--- config.mk ---
export PLATFORM = asap7
export DESIGN_NAME = d16_issue
export DESIGN_NICKNAME = d
export VERILOG_FILES = /design/src/rtl/d16_issue.sv
export SDC_FILE = /design/constraint.sdc
export NUM_CORES = 1
export LEC_CHECK = 0
export BUFFER_PORTS_ARGS = -buffer_cell BUFx4_ASAP7_75t_R
export CAP_MARGIN = 20
export CORE_MARGIN = 1.2
export CORE_UTILIZATION = 61
export CORNER = WC
export DETAILED_ROUTE_END_ITERATION = 16
export PLACE_DENSITY = 0.92
export SYNTH_ARGS = -nofsm -noshare
export SYNTH_HDL_FRONTEND = slang
export SYNTH_SLANG_ARGS = --single-unit
--- constraint.sdc ---
# times in ps, capacitances in fF
create_clock -name sys_clk -period 1550 [get_ports sys_clk]
set_input_delay 155 -clock sys_clk [delete_from_list [all_inputs] [get_ports sys_clk]]
set_output_delay 155 -clock sys_clk [all_outputs]
set_load 10 [all_outputs]
--- src/rtl/d16_issue.sv ---
// d16_issue: scoreboarded issue stage between d16_decode and execute; serialises jumps and flushes on taken ones.
// Optional macro D16_FORWARD_EN: a retiring writeback clears a matching read hazard in the same cycle.
module d16_issue #(
  parameter int unsigned NREG = 16,
  localparam int unsigned RW = $clog2(NREG)
) (
  input  logic          sys_clk,
  input  logic          sys_rst,
  input  logic          dec_valid,
  input  logic [7:0]    dec_op,
  input  logic [15:0]   dec_a,
  input  logic [15:0]   dec_b,
  input  logic [15:0]   dec_c,
  output logic          dec_ready,
  output logic          iss_valid,
  output logic [7:0]    iss_op,
  output logic [15:0]   iss_a,
  output logic [15:0]   iss_b,
  output logic [15:0]   iss_c,
  input  logic          wb_valid,
  input  logic [RW-1:0] wb_reg,
  input  logic          br_done,
  input  logic          br_taken,
  output logic          flush,
  output logic          err
);

  localparam logic [7:0] OP_ADD = 8'h01;
  localparam logic [7:0] OP_SUB = 8'h02;
  localparam logic [7:0] OP_SHL = 8'h03;
  localparam logic [7:0] OP_SHR = 8'h04;
  localparam logic [7:0] OP_OR  = 8'h05;
  localparam logic [7:0] OP_AND = 8'h06;
  localparam logic [7:0] OP_EQU = 8'h07;
  localparam logic [7:0] OP_LTE = 8'h08;
  localparam logic [7:0] OP_GTE = 8'h09;
  localparam logic [7:0] OP_LT  = 8'h0A;
  localparam logic [7:0] OP_GT  = 8'h0B;
  localparam logic [7:0] OP_AFC = 8'h0C;
  localparam logic [7:0] OP_COP = 8'h0D;
  localparam logic [7:0] OP_LOD = 8'h0E;
  localparam logic [7:0] OP_STR = 8'h0F;
  localparam logic [7:0] OP_LOP = 8'h10;
  localparam logic [7:0] OP_STP = 8'h11;
  localparam logic [7:0] OP_JMP = 8'h12;
  localparam logic [7:0] OP_JMZ = 8'h13;
  localparam logic [7:0] OP_JMR = 8'h14;

  typedef enum logic [1:0] {S_RUN, S_BRWAIT, S_FLUSH} state_t;

  state_t          state;
  logic [1:0]      cnt [NREG];
  logic            rd_b, rd_c, wr_a, is_jmp;
  logic [NREG-1:0] busy, inc, dec;
  logic [RW-1:0]   rb, rc, wa;
  logic            hazard;

  assign rb = dec_b[RW-1:0];
  assign rc = dec_c[RW-1:0];
  assign wa = dec_a[RW-1:0];

  // Operand usage per opcode class
  always_comb begin
    rd_b   = 1'b0;
    rd_c   = 1'b0;
    wr_a   = 1'b0;
    is_jmp = 1'b0;
    case (dec_op)
      OP_ADD, OP_SUB, OP_SHL, OP_SHR, OP_OR, OP_AND,
      OP_EQU, OP_LTE, OP_GTE, OP_LT, OP_GT: begin
        rd_b = 1'b1;
        rd_c = 1'b1;
        wr_a = 1'b1;
      end
      OP_AFC, OP_LOD: wr_a = 1'b1;
      OP_COP: begin
        rd_b = 1'b1;
        wr_a = 1'b1;
      end
      OP_LOP: begin
        rd_c = 1'b1;
        wr_a = 1'b1;
      end
      OP_STP: begin
        rd_b = 1'b1;
        rd_c = 1'b1;
      end
      OP_STR: rd_b = 1'b1;
      OP_JMZ, OP_JMR: begin
        rd_b   = 1'b1;
        is_jmp = 1'b1;
      end
      OP_JMP: is_jmp = 1'b1;
      default: ;
    endcase
  end

  // Per-register read-busy flags and counter increment/decrement requests
  always_comb begin
    busy = '0;
    inc  = '0;
    dec  = '0;
    for (int i = 0; i < NREG; i++) begin
      busy[i] = (cnt[i] != 2'd0);
`ifdef D16_FORWARD_EN
      if (wb_valid && wb_reg == RW'(i) && cnt[i] == 2'd1) busy[i] = 1'b0;
`endif
      inc[i] = dec_ready && wr_a && (wa == RW'(i));
      dec[i] = wb_valid && (wb_reg == RW'(i));
    end
  end

  // The writer limit is never forwarded: a full counter only frees up the cycle after writeback
  assign hazard    = (rd_b && busy[rb]) || (rd_c && busy[rc]) || (wr_a && cnt[wa] == 2'd3);
  assign dec_ready = dec_valid && (state == S_RUN) && !hazard;

  always_ff @(posedge sys_clk) begin
    if (sys_rst) begin
      state     <= S_RUN;
      cnt       <= '{default: 2'd0};
      iss_valid <= 1'b0;
      iss_op    <= 8'd0;
      iss_a     <= 16'd0;
      iss_b     <= 16'd0;
      iss_c     <= 16'd0;
      flush     <= 1'b0;
      err       <= 1'b0;
    end else begin
      iss_valid <= dec_ready;
      flush     <= 1'b0;
      if (dec_ready) begin
        iss_op <= dec_op;
        iss_a  <= dec_a;
        iss_b  <= dec_b;
        iss_c  <= dec_c;
      end

      case (state)
        S_RUN: if (dec_ready && is_jmp) state <= S_BRWAIT;
        S_BRWAIT: begin
          if (br_done) begin
            if (br_taken) begin
              state <= S_FLUSH;
              flush <= 1'b1;
            end else begin
              state <= S_RUN;
            end
          end
        end
        S_FLUSH: state <= S_RUN;
        default: state <= S_RUN;
      endcase

      if (wb_valid && cnt[wb_reg] == 2'd0) err <= 1'b1;

      // Simultaneous accept and writeback on one register cancel out
      for (int i = 0; i < NREG; i++) begin
        if (inc[i] && !dec[i]) cnt[i] <= cnt[i] + 2'd1;
        else if (dec[i] && !inc[i] && cnt[i] != 2'd0) cnt[i] <= cnt[i] - 2'd1;
      end
    end
  end

endmodule

--- asap7_excerpts/config.mk ---
# From asap7/config.mk (excerpt)
# A value set with ?= is a default, which the design's own settings replace.
export DONT_USE_CELLS          = *x1p*_ASAP7* *xp*_ASAP7*
export DONT_USE_CELLS          += SDF* ICG*
export IO_PLACER_H             ?= M4
export IO_PLACER_V             ?= M5
export PLACE_DENSITY ?= 0.60
export MIN_ROUTING_LAYER       ?= M2
export MIN_CLK_ROUTING_LAYER   ?= M4
export MAX_ROUTING_LAYER       ?= M7
--- asap7_excerpts/tech.lef ---
# From asap7/lef/asap7_tech_1x_201209.lef (excerpt)
LAYER M1
  TYPE ROUTING ;
  DIRECTION VERTICAL ;
  PITCH 0.036 ;
  WIDTH 0.018 ;
END M1
LAYER M2
  TYPE ROUTING ;
  DIRECTION HORIZONTAL ;
  WIDTH 0.018 ;
  PITCH 0.045 0.036 ;
END M2
LAYER M3
  TYPE ROUTING ;
  DIRECTION VERTICAL ;
  PITCH 0.036 ;
  WIDTH 0.018 ;
END M3
LAYER M4
  TYPE ROUTING ;
  DIRECTION HORIZONTAL ;
  PITCH 0.048 ;
  WIDTH 0.024 ;
END M4
LAYER M5
  TYPE ROUTING ;
  DIRECTION VERTICAL ;
  PITCH 0.048 ;
  WIDTH 0.024 ;
END M5
LAYER M6
  TYPE ROUTING ;
  DIRECTION HORIZONTAL ;
  PITCH 0.064 ;
  WIDTH 0.032 ;
END M6
LAYER M7
  TYPE ROUTING ;
  DIRECTION VERTICAL ;
  PITCH 0.064 ;
  WIDTH 0.032 ;
  TYPE ROUTING ;
  DIRECTION VERTICAL ;
END M7
# From asap7/lef/asap7sc7p5t_28_R_1x_220121a.lef (excerpt)
SITE asap7sc7p5t
  CLASS CORE ;
  SIZE 0.054 BY 0.270 ;
END asap7sc7p5t
--- asap7_excerpts/setRC.tcl ---
# From asap7/setRC.tcl (excerpt)
# Resistance in kohm and capacitance in fF, per um of wire. Final timing uses extracted values instead.
set_layer_rc -layer M2 -resistance 4.62311E-02 -capacitance 1.84542E-01
set_layer_rc -layer M3 -resistance 3.63251E-02 -capacitance 1.53955E-01
set_layer_rc -layer M4 -resistance 2.03083E-02 -capacitance 1.89434E-01
set_layer_rc -layer M5 -resistance 1.93005E-02 -capacitance 1.71593E-01
set_layer_rc -layer M6 -resistance 1.18619E-02 -capacitance 1.76146E-01
set_layer_rc -layer M7 -resistance 1.25311E-02 -capacitance 1.47030E-01
set_wire_rc -signal -resistance 3.23151E-02 -capacitance 1.73323E-01
set_wire_rc -clock -resistance 5.13971E-02 -capacitance 1.44549E-01
--- asap7_excerpts/cells.lib ---
/* Excerpt of the cell library that the flow read, with its values unchanged. It holds, for a
   selection of cell families, the type with the most instances after synthesis of run 1. Some cells
   of the worst setup path after synthesis of run 1 are included. Some of that path's arcs have
   their delay table, in full. Where several tables fit an arc's edges, the slowest sets its delay;
   tables that set no delay on this path are left out. The other tables are samples, cut to their
   first index points. Units and nominal conditions, the same in each file, are given once. Other
   cells, attributes and tables are omitted. */
/* asap7/lib/NLDM/asap7sc7p5t_INVBUF_RVT_SS_nldm_220122.lib.gz */
library (asap7sc7p5t_INVBUF_RVT_SS_nldm_211120) {
  delay_model : table_lookup;
  capacitive_load_unit (1,ff);
  leakage_power_unit : "1pW";
  time_unit : "1ps";
  voltage_unit : "1V";
  nom_temperature : 100;
  nom_voltage : 0.63;
  operating_conditions (PVT_0P63V_100C) {
    process : 1;
    temperature : 100;
    voltage : 0.63;
  }
  lu_table_template (delay_template_7x7_x1) {
    variable_1 : input_net_transition;
    variable_2 : total_output_net_capacitance;
  }
  cell (INVx1_ASAP7_75t_R) {
    area : 0.04374;
    leakage_power () {
      value : 707.158;
    }
    pin (Y) {
      direction : output;
      function : "!A";
      max_capacitance : 46.08;
    }
    pin (A) {
      direction : input;
      capacitance : 0.578766;
    }
  }
  cell (INVx3_ASAP7_75t_R) {
    area : 0.0729;
    pin (Y) {
      direction : output;
      function : "!A";
      max_capacitance : 92.16;
      timing () {
        related_pin : "A";
        timing_sense : negative_unate;
        timing_type : combinational;
        cell_rise (delay_template_7x7_x1) {
          index_1 ("5, 10, 20, 40, 80, 160, 320");
          index_2 ("1.44, 2.88, 5.76, 11.52, 23.04, 46.08, 92.16");
          values ( \
            "7.89883, 11.0951, 17.2875, 29.6614, 54.2702, 103.538, 201.881", \
            "9.6285, 12.7958, 19.0848, 31.4124, 56.0521, 105.197, 203.59", \
            "12.6526, 16.4988, 22.6516, 35.0887, 59.7013, 108.839, 207.188", \
            "16.6741, 22.0196, 30.0672, 42.6919, 67.225, 116.441, 214.339", \
            "21.7425, 29.1648, 40.5314, 56.9898, 82.3563, 130.745, 229.26", \
            "28.1855, 38.4913, 54.226, 77.2966, 110.864, 160.448, 259.1", \
            "36.462, 50.1739, 71.7124, 103.946, 150.707, 218.588, 320.473" \
          );
        }
      }
    }
    pin (A) {
      direction : input;
      capacitance : 1.64217;
    }
  }
}
/* asap7/lib/NLDM/asap7sc7p5t_OA_RVT_SS_nldm_211120.lib.gz */
library (asap7sc7p5t_OA_RVT_SS_nldm_211120) {
  lu_table_template (delay_template_7x7_x1) {
    variable_1 : input_net_transition;
    variable_2 : total_output_net_capacitance;
  }
  cell (OA211x2_ASAP7_75t_R) {
    area : 0.11664;
    leakage_power () {
      value : 2244.72;
    }
    pin (Y) {
      direction : output;
      function : "(A1 * B * C) + (A2 * B * C)";
      max_capacitance : 92.16;
      timing () {
        related_pin : "C";
        timing_sense : positive_unate;
        timing_type : combinational;
        when : "(A1 * A2 * B)";
        cell_fall (delay_template_7x7_x1) {
          index_1 ("5, 10, 20, 40, 80, 160, 320");
          index_2 ("1.44, 2.88, 5.76, 11.52, 23.04, 46.08, 92.16");
          values ( \
            "55.3076, 61.622, 71.4805, 87.7391, 116.997, 173.55, 285.534", \
            "56.8892, 63.1709, 73.0247, 89.2667, 118.586, 175.052, 287.016", \
            "60.2558, 66.5479, 76.3532, 92.6877, 122.004, 178.452, 290.452", \
            "67.6786, 73.9354, 83.786, 100.105, 129.462, 185.945, 297.911", \
            "82.7357, 88.9136, 98.7675, 115.105, 144.441, 200.895, 312.886", \
            "109.168, 115.834, 126.065, 142.508, 171.878, 228.248, 340.224", \
            "146.833, 154.321, 165.662, 183.218, 213.314, 269.73, 381.673" \
          );
        }
      }
    }
    pin (A1) {
      direction : input;
      capacitance : 0.452518;
    }
    pin (A2) {
      direction : input;
      capacitance : 0.481403;
    }
    pin (B) {
      direction : input;
      capacitance : 0.364942;
    }
    pin (C) {
      direction : input;
      capacitance : 0.375156;
    }
  }
}
/* asap7/lib/NLDM/asap7sc7p5t_SEQ_RVT_SS_nldm_220123.lib */
library (asap7sc7p5t_SEQ_RVT_SS_nldm_220123) {
  power_lut_template (passive_power_template_7x1) {
    variable_1 : input_transition_time;
  }
  cell (DFFHQNx1_ASAP7_75t_R) {
    area : 0.2916;
    leakage_power () {
      value : 3148.24;
    }
    pin (QN) {
      direction : output;
      function : "IQN";
      max_capacitance : 46.08;
    }
    pin (CLK) {
      direction : input;
      capacitance : 0.446638;
      internal_power () {
        when : "(!D * !QN)";
        fall_power (passive_power_template_7x1) {
          index_1 ("5, 10, 20");
          values ( \
            "0.451302, 0.449199, 0.445102" \
          );
        }
      }
    }
    pin (D) {
      direction : input;
      capacitance : 0.524726;
    }
    ff (IQN,IQNN) {
      clocked_on : "CLK";
      next_state : "!D";
    }
  }
}
/* asap7/lib/NLDM/asap7sc7p5t_SIMPLE_RVT_SS_nldm_211120.lib.gz */
library (asap7sc7p5t_SIMPLE_RVT_SS_nldm_211120) {
  lu_table_template (delay_template_7x7_x1) {
    variable_1 : input_net_transition;
    variable_2 : total_output_net_capacitance;
  }
  cell (AND3x1_ASAP7_75t_R) {
    area : 0.08748;
    pin (Y) {
      direction : output;
      function : "(A * B * C)";
      max_capacitance : 46.08;
      timing () {
        related_pin : "C";
        timing_sense : positive_unate;
        timing_type : combinational;
        cell_fall (delay_template_7x7_x1) {
          index_1 ("5, 10, 20, 40, 80, 160, 320");
          index_2 ("0.72, 1.44, 2.88, 5.76, 11.52, 23.04, 46.08");
          values ( \
            "22.2503, 26.3126, 33.6725, 47.818, 75.7973, 131.546, 242.895", \
            "23.9155, 27.985, 35.3525, 49.5007, 77.4837, 133.234, 244.59", \
            "27.5578, 31.6213, 39.0076, 53.1707, 81.1565, 136.908, 248.266", \
            "34.0864, 38.1808, 45.5834, 59.8117, 87.7952, 143.568, 254.912", \
            "43.0254, 47.39, 55.0023, 69.3299, 97.2715, 153.021, 264.387", \
            "54.7418, 59.4017, 67.3127, 81.7449, 109.914, 165.753, 277.107", \
            "69.2285, 74.5931, 82.9468, 97.5858, 125.737, 181.645, 293.199" \
          );
        }
      }
    }
    pin (A) {
      direction : input;
      capacitance : 0.548668;
    }
    pin (B) {
      direction : input;
      capacitance : 0.511133;
    }
    pin (C) {
      direction : input;
      capacitance : 0.510343;
    }
  }
  cell (NAND2x1_ASAP7_75t_R) {
    area : 0.08748;
    leakage_power () {
      value : 1019.9;
    }
    pin (Y) {
      direction : output;
      function : "(!A) + (!B)";
      max_capacitance : 46.08;
    }
    pin (A) {
      direction : input;
      capacitance : 0.924899;
    }
    pin (B) {
      direction : input;
      capacitance : 0.924444;
    }
  }
}
# ---- After elaboration in Yosys (flattened, before gate mapping)
# Cells that the tools add are included.
dict set report word_totals {
  regBits 93
  out_inout_bits 60
}
dict set report classes {
  n_addsub 32
  n_lt_le_gt_ge 4
  eq_ne 54
  mux 51
  bitwise_logic 4
  reduce_logical 165
}
# op count
set ops {}
lappend ops {{$logic_and A1 B1 Y1} 88}
lappend ops {{$mux W2} 39}
lappend ops {{$eq A4 B4 Y1 const B} 16}
lappend ops {{$eq A8 B4 Y1 const B} 8}
lappend ops {{$reduce_bool A2 Y1} 32}
lappend ops {{$eq A8 B5 Y1 const B} 5}
lappend ops {{$logic_not A1 Y1} 33}
lappend ops {{$add A2 B1 Y2 const B} 16}
lappend ops {{$eq A4 B3 Y1 const B} 8}
lappend ops {{$eq A8 B3 Y1 const B} 4}
lappend ops {{$sub A2 B1 Y2 const B} 16}
lappend ops {{$bmux W2 S4} 2}
lappend ops {{$eq A4 B2 Y1 const B} 4}
lappend ops {{$eq A8 B2 Y1 const B} 2}
lappend ops {{$reduce_or A16 Y1} 1}
lappend ops {{$reduce_or A15 Y1} 1}
lappend ops {{$reduce_or A13 Y1} 1}
lappend ops {{$ge A5 B5 Y1 const B} 2}
lappend ops {{$lt A4 B5 Y1 const B} 2}
lappend ops {{$not A4 Y5} 2}
lappend ops {{$bmux W1 S4} 2}
lappend ops {{$eq A4 B1 Y1 const B} 2}
lappend ops {{$eq A8 B1 Y1 const B} 1}
lappend ops {{$logic_not A4 Y1} 2}
lappend ops {{11 further kinds} 21}

# ---- Longest topological paths before layout
# Gate-level depths: netlist of run 1.
dict set report depth {
  word_depth 16
  mapped_depth 12
}

# ---- Worst setup path after synthesis of run 1
# OpenSTA, ideal clock, no wires.
dict set report synth_path {
  path_type {in2out}
  start {in dec_b[1]}
  end {out dec_ready}
  arrival_ps 557.1
  required_time_ps 1395.0
  slack_ps 837.9
  path_stages 9
  path_buffers 3
  path_cell_list {BUFx2 > OA211x2 > OA211x2 > OR4x1 > AND3x1 > OR3x1 > BUFx6f > INVx3 > BUFx3}
}
dict set report synth_via {
  elab_chain_cells 7
}
# element line_no
set synth_lines {}
lappend synth_lines {{from (decl)} 12} ;# input logic [15:0] dec_b,
lappend synth_lines {{$bmux W1 S4} 114} ;# assign hazard = (rd_b && busy[rb]) || (rd_c && busy[rc]) || (wr_a && cnt[wa] == 2'd3);
lappend synth_lines {{$mux W1 (not written as such)} 114}
lappend synth_lines {{$logic_and A1 B1 Y1} 114}
lappend synth_lines {{$logic_or A1 B1 Y1 (2 in series)} 114}
lappend synth_lines {{$logic_not A1 Y1} 115} ;# assign dec_ready = dec_valid && (state == S_RUN) && !hazard;
lappend synth_lines {{$logic_and A1 B1 Y1} 115}
lappend synth_lines {{to (decl)} 14} ;# output logic dec_ready,
# Every way passes these cells. The select of a mux whose other input is x is not followed.

# ---- Worst setup path after layout of run 1
dict set report layout_path {
  start {reg cnt[17] (netlist bit)}
  end {out dec_ready}
}
dict set report layout_via {
  elab_chain_cells 8
}
# element line_no
set layout_lines {}
lappend layout_lines {{from (decl)} 52} ;# logic [1:0] cnt [NREG];
lappend layout_lines {{from (signal, indexed assignment)} 158} ;# if (inc[i] && !dec[i]) cnt[i] <= cnt[i] + 2'd1;
lappend layout_lines {{$bmux W2 S4 or $reduce_bool A2 Y1 (tied branches)} {114, 104}}
lappend layout_lines {{$mux W2 (not written as such) or $bmux W1 S4 (tied branches)} 114}
lappend layout_lines {{$mux W2 (not written as such) or $mux W1 (tied branches)} 114}
lappend layout_lines {{$eq A2 B2 Y1 or $logic_and A1 B1 Y1 (tied branches)} 114}
lappend layout_lines {{$logic_and A1 B1 Y1 or $logic_or A1 B1 Y1 (tied branches)} 114}
lappend layout_lines {{$logic_or A1 B1 Y1 *} 114}
lappend layout_lines {{$logic_not A1 Y1 *} 115}
lappend layout_lines {{$logic_and A1 B1 Y1 *} 115}
# Mark *: on every way between the ends. The rest lies on a longest branch, timed or not. The select of a mux whose other input is x is not followed.

# ---- The excerpt's cells in the synthesized netlist of run 1
# lib_cell count total_area_um2
set synth_cells_by_type {}
lappend synth_cells_by_type {INVx1 123 5.380}
lappend synth_cells_by_type {OA211x2 100 11.664}
lappend synth_cells_by_type {DFFHQNx1 93 27.119}
lappend synth_cells_by_type {NAND2x1 75 6.561}
lappend synth_cells_by_type {AND3x1 33 2.887}
lappend synth_cells_by_type {INVx3 1 0.073}
lappend synth_cells_by_type {{types not in the excerpt (25)} 426 42.399}
lappend synth_cells_by_type {{all cells} 851 96.082}

# ---- Slew, load and delay along the worst setup path after synthesis of run 1
# OpenSTA, ideal clock, no wires.
dict set report synth_path_start {
  path_type {in2out}
  input_arrival_ps 155.0
}
# lib_cell pins edge_in_out input_slew_ps fanout output_load_fF arc_delay_ps
set synth_path_arcs {}
lappend synth_path_arcs {BUFx2 {A -> Y} {fall -> fall} 0.0 10 5.36 37.5}
lappend synth_path_arcs {OA211x2 {C -> Y} {fall -> fall} 33.6 1 0.48 61.1}
lappend synth_path_arcs {OA211x2 {A2 -> Y} {fall -> fall} 19.6 1 0.51 48.4}
lappend synth_path_arcs {OR4x1 {C -> Y} {fall -> fall} 19.8 1 0.50 56.7}
lappend synth_path_arcs {AND3x1 {C -> Y} {fall -> fall} 20.1 3 1.95 34.3}
lappend synth_path_arcs {OR3x1 {B -> Y} {fall -> fall} 24.3 1 1.12 49.6}
lappend synth_path_arcs {BUFx6f {A -> Y} {fall -> fall} 22.9 7 7.29 34.7}
lappend synth_path_arcs {INVx3 {A -> Y} {fall -> rise} 19.6 10 4.97 20.8}
lappend synth_path_arcs {BUFx3 {A -> Y} {rise -> rise} 28.2 10 14.33 59.0}
dict set report synth_capture {
  arrival_ps 557.1
  required_time_ps 1395.0
  slack_ps 837.9
}

==> impl_metrics.json, run 1 <==
{
  "hp-class": "in -> reg",
  "cts-resized-gates": 0,
  "fillers": 787,
  "cts-htree-levels": 3,
  "clk_latency_ps": 99,
  "wirelength_um": 2130,
  "finalNonFillerCells": 969,
  "timing.fmax_mhz": 1010,
  "slew_violations": 0,
  "core_area_um2": 152,
  "period_needed_ps": 991,
  "leakagePower_nw": 1330,
  "cp_data_required_time_ps": 1395,
  "grt_pass1_wl_um": 3300,
  "crit_path_end_kind": "primary output",
  "cts_buffers": 9,
  "wl_per_cell_um": 2.20,
  "power_frac_comb_pct": 28.2,
  "finalSetupTns_ps": 0,
  "antenna_cells": 0,
  "drt_iter0_drc": 293,
  "cts_tree": "done",
  "critPathSlowestCell": "DFFHQNx1",
  "start_util_pct": 63.4,
  "root_buffer": "BUFx4",
  "crit_family": "buffers and inverters",
  "path_clk_slew_ps": 45,
  "grt_pass1_vias": 6699,
  "grt_usage_pct": 11.3,
  "grt-ovfl-total": 0,
  "pin_count": 126,
  "netlist_instances": 851,
  "period_share_pct": 63.9,
  "dr.pass1.iters": 4,
  "area_delta_synth_final_pct": 8.62,
  "worstMarginPinSlew_ps": 283,
  "clkSinkCount": 93,
  "fin_hold_ws_ps": 96.6,
  "drive_gt1_share_pct": 38.6,
  "ys_seq_area_share_pct": 28.2,
  "timing.slew.headroom_pct": 11.5,
  "synth_async_sr_flop_share_pct": 0,
  "internal_power_mw": 0.0952,
  "synth_nets": 917,
  "nets": 940,
  "syn_avg_cell_area_um2": 0.113,
  "grt_setup_unrepaired": "false",
  "ant_nets": 0,
  "setup_violations": 0,
  "crit_buf_inv": 3,
  "grt_max_degree": 80,
  "crit_arrival_ps": 836,
  "dp.cells": 953,
  "switchingPower_mw": 0.0444,
  "synth.area.top_cells": "DFFHQNx1 (28%), OA211x2 (12%), NAND2x1 (6.8%)",
  "dpl.hpwl_um": 1540,
  "fp.dieArea_um2": 224,
  "hold_viol_final": 0,
  "crit_path_cell_trace": "NAND3x1 > OA211x2 > OR3x1 > AND5x1 > OR5x1 > OR3x1 > BUFx5 > INVx3 > BUFx4",
  "p_seq_share_pct": 42.7,
  "drc": 0,
  "die_h_um": 15.0,
  "yosysTopAreaCell": "DFFHQNx1",
  "setup_slack_ps": 559,
  "ys.flop_type": "DFFHQNx1",
  "rows": 45,
  "ctsHoldBuffers": 0,
  "post_cts.repair.setup_buffers": 0,
  "vias": 7720,
  "synth_cell_types": 31,
  "yosysTopAreaCellShare_pct": 28.2,
  "startpoint_type": "flop",
  "die_w_um": 15.0,
  "power_density_nw_per_um2": 1350,
  "p_clk_share_pct": 29.1,
  "switching_share_pct": 31.5,
  "yosys_register_bits": 93,
  "clock-skew-final_ps": 7.89,
  "critPathMaxFanout": 79,
  "status": "completed",
  "netlist_area_um2": 96.1,
  "vias_per_cell": 7.97,
  "cts_max_path_buffers": 2,
  "drv_cap": 0,
  "finalPower_mw": 0.141,
  "portBuffers": 125,
  "vdd_drop_max_v": 0.000535,
  "dp_slack_ps": 617,
  "crit_type": "reg -> out",
  "gp_congestion": 0.633,
  "cpMostUsedCell": "OR3x1",
  "synth_warnings": 1,
  "critPathMaxStageDelay_ps": 138
}
## cell families after synthesis
group | after synthesis | share of synthesized area (%)
AOI/OAI and AO/OA | 146 | 18.4
buffers and inverters | 242 | 16.1
DFF | 93 | 28.2
and+or+nand+nor | 370 | 37.3
## worst paths after layout
| check | startpoint | endpoint | slack (ps) | cells after the start |
|---|---|---|---|---|
| worst max-delay path | cnt[17] | dec_ready | 559 | 9 |
| worst min-delay path | br_done | state[0] | 97 | 3 |
| worst max register to register | cnt[16] | cnt[5] | 799 | 9 |
| worst min register to register | state[1] | state[0] | 99 | 1 |
## worst reg2reg max path, stage by stage (launching register included)
cell and delay (ps):
DFFHQNx1 135, NAND3x1 25, OA211x2 58, OR3x1 45
AND5x1 39, NOR2x1 119, BUFx2 144, AND5x1 95
OA211x2 45, OR2x2 28
## routing by layer
layer | track usage (%) | up-vias | wire length (µm)
M5 | 3.64 | 0 | 78
M6 | 0 | 0 | 0
M7 | 0 | - | 0
M4 | 2.31 | 82 | 242
M3 | 21.8 | 644 | 1000
M1 | - | 2989 | -
M2 | 27.0 | 4005 | 806
## synth_stat cells, types with 9 or more instances
cell and n:
AOI211x1 9, OA211x2 100, BUFx3 66, AND2x2 32, NAND3x1 18, AND3x1 33, OR4x1 17, INVx1 123
DFFHQNx1 93, AO21x1 9, BUFx2 44, NAND2x1 75, AO32x1 13, AND5x1 18, NOR2x1 12, OR2x2 54
OR3x1 51, OR5x1 31, AND4x1 28
## sequential cells by signal (all words and copies together) (netlist names)
signal     count
cnt           32
iss_a         16
iss_b         16
iss_c         16
iss_op         8
state          2
err            1
flush          1
iss_valid      1
## final cells by class
cell class | count | area [µm²] | share of cell area [%]
multi-input combinational | 516 | 53.5 | 51.2
sequential | 93 | 27.1 | 26.0
timing repair buffer | 129 | 13.1 | 12.5
inverter | 125 | 5.54 | 5.31
tap | 90 | 2.62 | 2.51
clock buffer | 13 | 1.97 | 1.89
clock inverter | 3 | 0.539 | 0.517
## cells in the final DEF, fill, tap and decap left out, types with 12 or more instances in the layout
| cell type | n |
|---|---|
| NAND2x1 | 75 |
| AND3x1 | 33 |
| BUFx4 | 134 |
| AND4x1 | 28 |
| AO32x1 | 13 |
| OR3x1 | 51 |
| AND2x2 | 32 |
| OR4x1 | 17 |
| OR2x2 | 54 |
| NOR2x1 | 12 |
| OA211x2 | 100 |
| OR5x1 | 31 |
| NAND3x1 | 18 |
| DFFHQNx1 | 93 |
| AND5x1 | 18 |
| INVx1 | 122 |
## power by group through the flow
stage	Combinational, mW	Clock (mW)	Sequential (mW)
floorplan	0.0335	0	0.0624
global placement	0.0393	0	0.0625
detailed placement	0.0395	0	0.0626
CTS	0.0396	0.0415	0.0602
global route	0.0410	0.0431	0.0603
finish	0.0397	0.0410	0.0602
## through the flow
| step | cell area, µm² | utilization, % |
|---|---|---|
| finish | 104 | 68.9 |
| floorplan | 96.1 | - |
| CTS | 104 | 68.9 |
| global route | 104 | 68.9 |
| global placement | 102 | 67.2 |
| detailed placement | 102 | 67.2 |
No activity file was read; power rests on OpenSTA's default activity.
==> inputs of run 2 (changes only) <==
--- a/config.mk
+++ b/config.mk
@@ -8,10 +8,10 @@
 export BUFFER_PORTS_ARGS = -buffer_cell BUFx4_ASAP7_75t_R
 export CAP_MARGIN = 20
 export CORE_MARGIN = 1.2
-export CORE_UTILIZATION = 61
+export CORE_UTILIZATION = 52
 export CORNER = WC
 export DETAILED_ROUTE_END_ITERATION = 16
-export PLACE_DENSITY = 0.92
+export PLACE_DENSITY = 0.84
 export SYNTH_ARGS = -nofsm -noshare
 export SYNTH_HDL_FRONTEND = slang
 export SYNTH_SLANG_ARGS = --single-unit
==> constraint.sdc (replaced) <==
# times in ps, capacitances in fF
create_clock -name sys_clk -period 900 [get_ports sys_clk]
set_input_delay 90 -clock sys_clk [delete_from_list [all_inputs] [get_ports sys_clk]]
set_output_delay 90 -clock sys_clk [all_outputs]
set_load 10 [all_outputs]
==> run 2 against run 1 <==
Design area fell by 0.11%. Critical path type unchanged. Non-clock buffer count did not move. Largest cell class unchanged. Critical path depth fell by 1. Count of clock-buffer cells in the layout fell by 2.
==> impl_metrics.json, run 2 (synthesis results as in run 1) <==
{
  "hold_viol_final": 0,
  "startpoint": "cnt[18]",
  "cts_buffers": 9,
  "cpMostUsedCell": "OR3x1",
  "drv_cap": 0,
  "period_share_pct": 85.8,
  "crit_arrival_ps": 682,
  "largest_register_ffs": 32,
  "finalSetupTns_ps": 0,
  "clkSinkCount": 93,
  "grt-ovfl-total": 0,
  "gp_congestion": 0.630,
  "path_clk_slew_ps": 45,
  "fp.dieArea_um2": 256,
  "cts_tree": "done",
  "regMostFlops": "cnt",
  "cts_max_path_buffers": 2,
  "critPathMaxFanout": 37,
  "critPathMaxStageDelay_ps": 119,
  "leakagePower_nw": 1320,
  "worstMarginPinSlew_ps": 222,
  "post_cts.repair.setup_buffers": 0,
  "ff2ff_path_depth": 9,
  "power_density_nw_per_um2": 2230,
  "hp-class": "in -> reg",
  "regToRegSetupSlack_ps": 213,
  "ctsHoldBuffers": 0,
  "core_area_um2": 179,
  "cts-htree-levels": 3,
  "cp_data_required_time_ps": 810,
  "rows": 49,
  "dr.pass1.iters": 4,
  "drt_iter0_drc": 255,
  "timing.rr.start": "cnt[18]",
  "critPathSlowestCell": "DFFHQNx1",
  "ant_nets": 0,
  "portBuffers": 125,
  "setup_violations": 0,
  "slew_violations": 0,
  "antenna_cells": 0,
  "start_util_pct": 53.8,
  "timing.fmax_mhz": 1290,
  "wirelength_um": 2150,
  "dpl.hpwl_um": 1560,
  "drc": 0,
  "crit_path_end_kind": "primary output",
  "grt_setup_unrepaired": "false",
  "grt_pass1_wl_um": 3340,
  "crit_type": "reg -> out",
  "wl_per_cell_um": 2.20,
  "clk_latency_ps": 99,
  "fin_hold_ws_ps": 31.2,
  "cts-resized-gates": 0,
  "grt_usage_pct": 9.74,
  "die_w_um": 16.0,
  "grt_max_degree": 79,
  "r2r_end": "cnt[0]",
  "period_needed_ps": 772,
  "vias_per_cell": 8.05,
  "drive_gt1_share_pct": 38.6,
  "layout.cells.most_common": "BUFx4",
  "vdd_drop_max_v": 0.00105,
  "final_cell_mix": "BUFx4 (134), INVx1 (122), OA211x2 (100)",
  "die_h_um": 16.0,
  "crit_path_cell_trace": "NAND2x1 > OA211x2 > OR3x1 > AND5x1 > OR5x1 > OR3x1 > INVx3 > BUFx4",
  "setup.worst_path.end": "dec_ready",
  "status": "completed",
  "area_delta_synth_final_pct": 8.50,
  "pin_count": 126,
  "grt_pass1_vias": 6523,
  "root_buffer": "BUFx4",
  "nets": 940,
  "startpoint_type": "flop",
  "timing.slew.headroom_pct": 30.7,
  "clock-skew-final_ps": 8.19,
  "vias": 7863
}
## run 2: layout make-up
cell class              instances  area, µm²
multi-input cells             516       53.5
clock buffers                  11       1.43
well taps                      98       2.86
fillers                       952       74.4
repair buffers                129       13.1
clock inverters                 5      0.685
flip-flops and latches         93       27.1
inverters                     125       5.54
## run 2: report_power, final
part | internal (mW) | switching (mW)
Clock | 0.0264 | 0.0353
Sequential | 0.101 | 0.00199
Combinational | 0.0269 | 0.0397
Total | 0.155 | 0.0771
## run 2: metal layers
layer	GRT usage, %	wire length [µm]
M7	0	0
M6	0	0
M5	2.27	65
M4	2.79	277
M3	17.9	973
M2	24.5	832
## run 2: per-stage QoR
step	cells	total power [mW]	utilization, %	setup slack, ps	instance area (µm²)
floorplan	851	0.164	-	303	96.1
global placement	961	0.175	57.2	218	102
detailed placement	961	0.175	57.2	220	102
CTS	977	0.233	58.4	131	104
global route	977	0.239	58.4	109	104
finish	977	0.233	58.4	128	104
## run 2: worst max-delay path, delay by kind of cell (launching register included)
kind / cells / cell delay, ps
simple gates: 5 / 254
buf+inv: 2 / 147
flops: 1 / 119
compound gates: 1 / 56
## run 2: how the worst min path moves through the flow
stage | cells past startpoint | start | slack [ps] | endpoint
floorplan | 1 | state[1] | 93 | state[0]
global placement | 1 | state[1] | 98 | state[0]
detailed placement | 1 | state[1] | 100 | state[0]
CTS | 3 | br_done | 30 | state[0]
global route | 3 | br_done | 27 | state[0]
finish | 3 | br_done | 31 | state[0]
